[config.mk]
export PLATFORM = ihp-sg13g2
export DESIGN_NAME = store_buffer
export DESIGN_NICKNAME = d
export VERILOG_FILES = /design/src/rtl/store_buffer.sv
export SDC_FILE = /design/constraint.sdc
export NUM_CORES = 2
export LEC_CHECK = 0
export ABC_AREA = 1
export BUFFER_PORTS_ARGS = -buffer_cell sg13g2_buf_2
export CORE_UTILIZATION = 55
export CTS_CLUSTER_DIAMETER = 150
export CTS_CLUSTER_SIZE = 5
export DETAILED_ROUTE_END_ITERATION = 10
export GPL_ROUTABILITY_DRIVEN = 0
export GPL_TIMING_DRIVEN = 0
export MAX_ROUTING_LAYER = Metal4
export PLACE_DENSITY = 0.72
export SLEW_MARGIN = 20
export SYNTH_ARGS = -nofsm -noshare
export SYNTH_HDL_FRONTEND = slang
export SYNTH_SLANG_ARGS = --single-unit
[constraint.sdc]
create_clock -name clock -period 6.5 [get_ports clock]
set_input_delay 1.625 -clock clock [delete_from_list [all_inputs] [get_ports clock]]
set_output_delay 1.625 -clock clock [all_outputs]
set_load 0.05 [all_outputs]
[src/rtl/store_buffer.sv]
// store_buffer: circular FIFO of pending doubleword stores between EX/MEM and
// the data memory. It drains one entry per free memory cycle, forwards
// exact-address load hits, and stalls loads that partially overlap a pending store.
module store_buffer #(
    parameter int unsigned DEPTH  = 4,
    parameter int unsigned ADDR_W = 64,
    parameter int unsigned DATA_W = 64
) (
    input  logic                         clock,
    input  logic                         reset,
    input  logic                         st_valid,
    input  logic [ADDR_W-1:0]            st_addr,
    input  logic [DATA_W-1:0]            st_data,
    output logic                         st_ready,
    input  logic                         ld_valid,
    input  logic [ADDR_W-1:0]            ld_addr,
    output logic                         ld_hit,
    output logic [DATA_W-1:0]            ld_data,
    output logic                         ld_stall,
    input  logic                         mem_busy,
    output logic                         mem_write,
    output logic [ADDR_W-1:0]            mem_addr,
    output logic [DATA_W-1:0]            mem_wdata,
    output logic [$clog2(DEPTH+1)-1:0]   count,
    output logic                         empty
);

    localparam int unsigned PTR_W = $clog2(DEPTH);
    localparam int unsigned CNT_W = $clog2(DEPTH + 1);

    logic [ADDR_W-1:0] addr_q [DEPTH];
    logic [DATA_W-1:0] data_q [DEPTH];
    logic [DEPTH-1:0]  valid_q, valid_d;
    logic [PTR_W-1:0]  head_q, head_d;
    logic [PTR_W-1:0]  tail_q, tail_d;
    logic [CNT_W-1:0]  count_q, count_d;

    logic push;
    logic pop;

    // Push/pop decisions, drain port and next-state for pointers and count
    always_comb begin
        st_ready  = (count_q != CNT_W'(DEPTH));
        push      = st_valid & st_ready & ~reset;
        pop       = (count_q != '0) & ~mem_busy & ~reset;
        mem_write = pop;
        mem_addr  = '0;
        mem_wdata = '0;
        head_d    = head_q;
        tail_d    = tail_q;
        count_d   = count_q;
        valid_d   = valid_q;

        if (pop) begin
            mem_addr        = addr_q[head_q];
            mem_wdata       = data_q[head_q];
            valid_d[head_q] = 1'b0;
            head_d          = head_q + PTR_W'(1);
        end
        if (push) begin
            valid_d[tail_q] = 1'b1;
            tail_d          = tail_q + PTR_W'(1);
        end
        case ({push, pop})
            2'b10:   count_d = count_q + CNT_W'(1);
            2'b01:   count_d = count_q - CNT_W'(1);
            default: count_d = count_q;
        endcase
    end

    // Pointer, count and valid-bit registers with synchronous reset
    always_ff @(posedge clock) begin
        if (reset) begin
            head_q  <= '0;
            tail_q  <= '0;
            count_q <= '0;
            valid_q <= '0;
        end else begin
            head_q  <= head_d;
            tail_q  <= tail_d;
            count_q <= count_d;
            valid_q <= valid_d;
        end
    end

    // Entry payload storage; contents only matter while the valid bit is set
    always_ff @(posedge clock) begin
        if (push) begin
            addr_q[tail_q] <= st_addr;
            data_q[tail_q] <= st_data;
        end
    end

    // Load lookup: walk entries oldest to youngest so the youngest exact match wins
    always_comb begin
        logic [PTR_W-1:0]  idx;
        logic [ADDR_W-1:0] diff_a;
        logic [ADDR_W-1:0] diff_b;
        logic              any_hit;
        logic              any_ovl;
        logic [DATA_W-1:0] fwd;
        idx     = '0;
        diff_a  = '0;
        diff_b  = '0;
        any_hit = 1'b0;
        any_ovl = 1'b0;
        fwd     = '0;
        for (int unsigned k = 0; k < DEPTH; k++) begin
            idx    = head_q + PTR_W'(k);
            diff_a = ld_addr - addr_q[idx];
            diff_b = addr_q[idx] - ld_addr;
            if (valid_q[idx]) begin
                if (addr_q[idx] == ld_addr) begin
                    any_hit = 1'b1;
                    fwd     = data_q[idx];
                end else if ((diff_a < ADDR_W'(8)) || (diff_b < ADDR_W'(8))) begin
                    any_ovl = 1'b1;
                end
            end
        end
        ld_stall = ld_valid & ~reset & any_ovl;
        ld_hit   = ld_valid & ~reset & ~any_ovl & any_hit;
        ld_data  = ld_hit ? fwd : '0;
    end

    assign count = count_q;
    assign empty = (count_q == '0);

endmodule

==> flow_summary.json <==
{
  "run_status": "complete, but fails checks",
  "violations": "fanout limit, setup timing",
  "sequentialPowerShare_pct": 27.2,
  "grt_max_degree": 17,
  "cts_root_buf": "buf_16",
  "synth_top_area_share_pct": 19.2,
  "multi_input_comb_area_um2": 91800,
  "cts_buffer_depth": 3,
  "internal_power_mw": 11.2,
  "setup_ws_ps": -238,
  "ff2ff_path_depth": 21,
  "synth_most_common_cell": "nand2_1",
  "antenna_found_initial": 3,
  "critical_path_class": "in -> out",
  "postPlaceCellArea_um2": 148000,
  "grt_pass1_vias": 94400,
  "globalRouteTotalUtil_pct": 36.3,
  "dr_total_vias": 107000,
  "synth.area.top_cells": "nand2_1, dfrbpq_1, o21ai_1, a21oi_1, inv_1",
  "max_stage_delay_ps": 540,
  "design_area_um2": 161000,
  "drv_slew": 0,
  "top_layer_used": "Metal4",
  "routedWlPerCell_um": 40.6,
  "synth_warnings": 1,
  "slew_headroom_pct": 72.1,
  "drv_fanout": 1,
  "metal4WireLength_um": 113000,
  "worstPathRequired_ps": 4880,
  "p_leak_nw": 6410,
  "start_kind": "primary input",
  "ir_drop_v": 0.0181,
  "die_area_um2": 288000,
  "yosysSeqAreaShare_pct": 18.6,
  "cts-buffers-inserted": 122,
  "ys.flop_type": "dfrbpq_1",
  "die_height_um": 537,
  "fp.coreArea_um2": 250000,
  "synth_area_per_cell_um2": 10.2,
  "cts_tree": "done",
  "cts.clk_slew.worst_paths_ps": 20,
  "drv_cap": 0,
  "hold_violations": 0,
  "power_mw": 19.7,
  "ys_ff_latch": 525,
  "numPortBuffers": 332,
  "final.setup.tns_ps": -9730,
  "pwr-share-clk_pct": 21.3,
  "min-delay-start": "data_q[3][40]$_DFFE_PP_",
  "via_per_inst": 7.06,
  "first_iter_violations": 17500,
  "regArea_um2": 25700,
  "drc": 0,
  "p_per_area_nw_per_um2": 122,
  "end_kind": "output pin",
  "cp.arrival_ps": 5110,
  "ys_top_cells_by_count": "nand2_1, inv_1, o21ai_1, a21oi_1, nor2_1",
  "pwr-share-comb_pct": 51.5,
  "h-tree-depth": 4,
  "pin_count": 397,
  "cts-hold-fix-buffers": 0,
  "max_freq_mhz": 148,
  "std_cell_rows": 132,
  "hp-class": "reg -> reg",
  "worst-r2r-setup-slack_ps": 2780,
  "drive_above_1_share_pct": 19.2,
  "crit_fanout": 8,
  "clock_sinks": 525,
  "synth.distinct_cells": 39,
  "wl_metal3_um": 291000,
  "grt_overflow_total": 0,
  "routedLengthmetal2_um": 214000,
  "clock_latency_ps": 420,
  "slowest_stage": "nand3_1",
  "rsz0062_at_grt": "true",
  "grt_pass1_wl_um": 831000,
  "dp_hpwl_um": 519000,
  "worst_pin_slew_ps": 700,
  "die_w_um": 537,
  "fill_cells": 14400,
  "wirelength_um": 618000,
  "drt_pre_antenna_iters": 11,
  "fin_skew_ps": 59.9,
  "start_util_pct": 55.3,
  "taps": 0,
  "switching_share_pct": 43.0,
  "min_to": "data_q[3][40]$_DFFE_PP_",
  "syn_area_um2": 138000,
  "netlist_instances": 13500,
  "whs_path_depth": 2,
  "setup_viol": 66,
  "period_minus_slack_ps": 6740,
  "period_share_pct": 104,
  "p_switching_mw": 8.45,
  "startpoint": "ld_addr[31]",
  "r2r-start": "head_q[1]$_SDFFE_PP0P_",
  "fin_nets": 15400,
  "detail-route-antenna-nets": 0,
  "synth_area_leader_cell": "nand2_1",
  "syn_to_final_growth_pct": 16.6
}
==> final cells by class <==
cell class | count | share of cell area (%)
multi-input combinational | 10300 | 56.9
sequential | 525 | 15.9
buffer | 1129 | 8.51
timing repair buffer | 1048 | 7.15
inverter | 1524 | 5.52
clock buffer | 129 | 3.63
tie | 525 | 2.36
antenna | 3 | 0.0101
==> state kept, by name, summed over array words and instances, names as in the netlist, named ones only <==
| signal | flops |
|---|---|
| addr_q | 256 |
| count | 3 |
| data_q | 256 |
| head_q | 2 |
| tail_q | 2 |
| valid_q | 4 |
==> worst max-delay path by stage <==
stage / endpoint / slack (ps) / cells past startpoint
3_3_place_gp: ld_data[61] / -880 / 30
5_1_grt: ld_data[61] / -320 / 32
2_1_floorplan: ld_data[46] / 790 / 32
6_report: ld_data[62] / -240 / 29
4_1_cts: ld_data[61] / -2 / 31
3_5_place_dp: ld_data[61] / -2400 / 44
==> cell usage in the layout (no fill, tap or decap), types with 250 or more instances in the layout <==
cell type,n
nand2_1,3531
inv_1,1311
o21ai_1,1296
a21oi_1,1172
buf_1,1128
nor2_1,966
nand2_2,799
nor2_2,554
buf_2,539
tiehi,525
dfrbpq_1,523
nand3_1,499
nand2b_1,336
xnor2_1,250
==> critical path, delay by kind of cell <==
family	cells	cell delay, ps
xor gates and xnor gates	1	140
buffers and inverters	12	1230
AOI/OAI and AO/OA	2	320
and+or+nand+nor	14	1760
==> routing by layer <==
metal,up-vias,global-route usage [%]
Metal1,45500,-
Metal2,49400,56.0
Metal3,12500,45.7
Metal4,0,4.89
Metal5,-,-
==> power groups by stage <==
stage	logic (mW)	registers (mW)	clock network, mW
floorplan	6.10	5.31	0
global placement	8.71	5.35	0
detailed placement	8.99	5.37	0
CTS	9.33	5.34	4.12
global route	10.5	5.37	4.26
finish	10.1	5.35	4.19
==> cell families (layout without fill, tap and decap cells) <==
| family | Yosys count | in the layout | synth area share (%) |
|---|---|---|---|
| XOR/XNOR | 285 | 285 | 2.99 |
| AO/OA/AOI/OAI | 2865 | 2865 | 19.4 |
| other | 1 | 528 | 0.00524 |
| AND/OR/NAND/NOR | 7162 | 7162 | 42.7 |
| flip-flops | 525 | 525 | 18.6 |
| multiplexers | 19 | 19 | 0.249 |
| buffers and inverters | 2661 | 3830 | 16.0 |
==> metrics by stage <==
| step | util [%] | instances | worst slack (ps) | hold WS (ps) |
|---|---|---|---|---|
| 6_report | 64.5 | 15200 | -238 | 292 |
| 5_1_grt | 64.5 | 15200 | -321 | 306 |
| 4_1_cts | 63.5 | 15100 | -1.55 | 290 |
| 3_5_place_dp | 59.3 | 14800 | -2400 | 283 |
| 3_3_place_gp | 58.1 | 14400 | -875 | 279 |
| 2_1_floorplan | - | 14000 | 788 | 268 |
==> timing repair <==
item                       in CTS  in global routing
setup buffers                 205                 84
gates resized for setup       640                283
setup endpoints to repair      87                 66
pin swaps                     156                122
No activity file was read; power rests on OpenSTA's default activity.
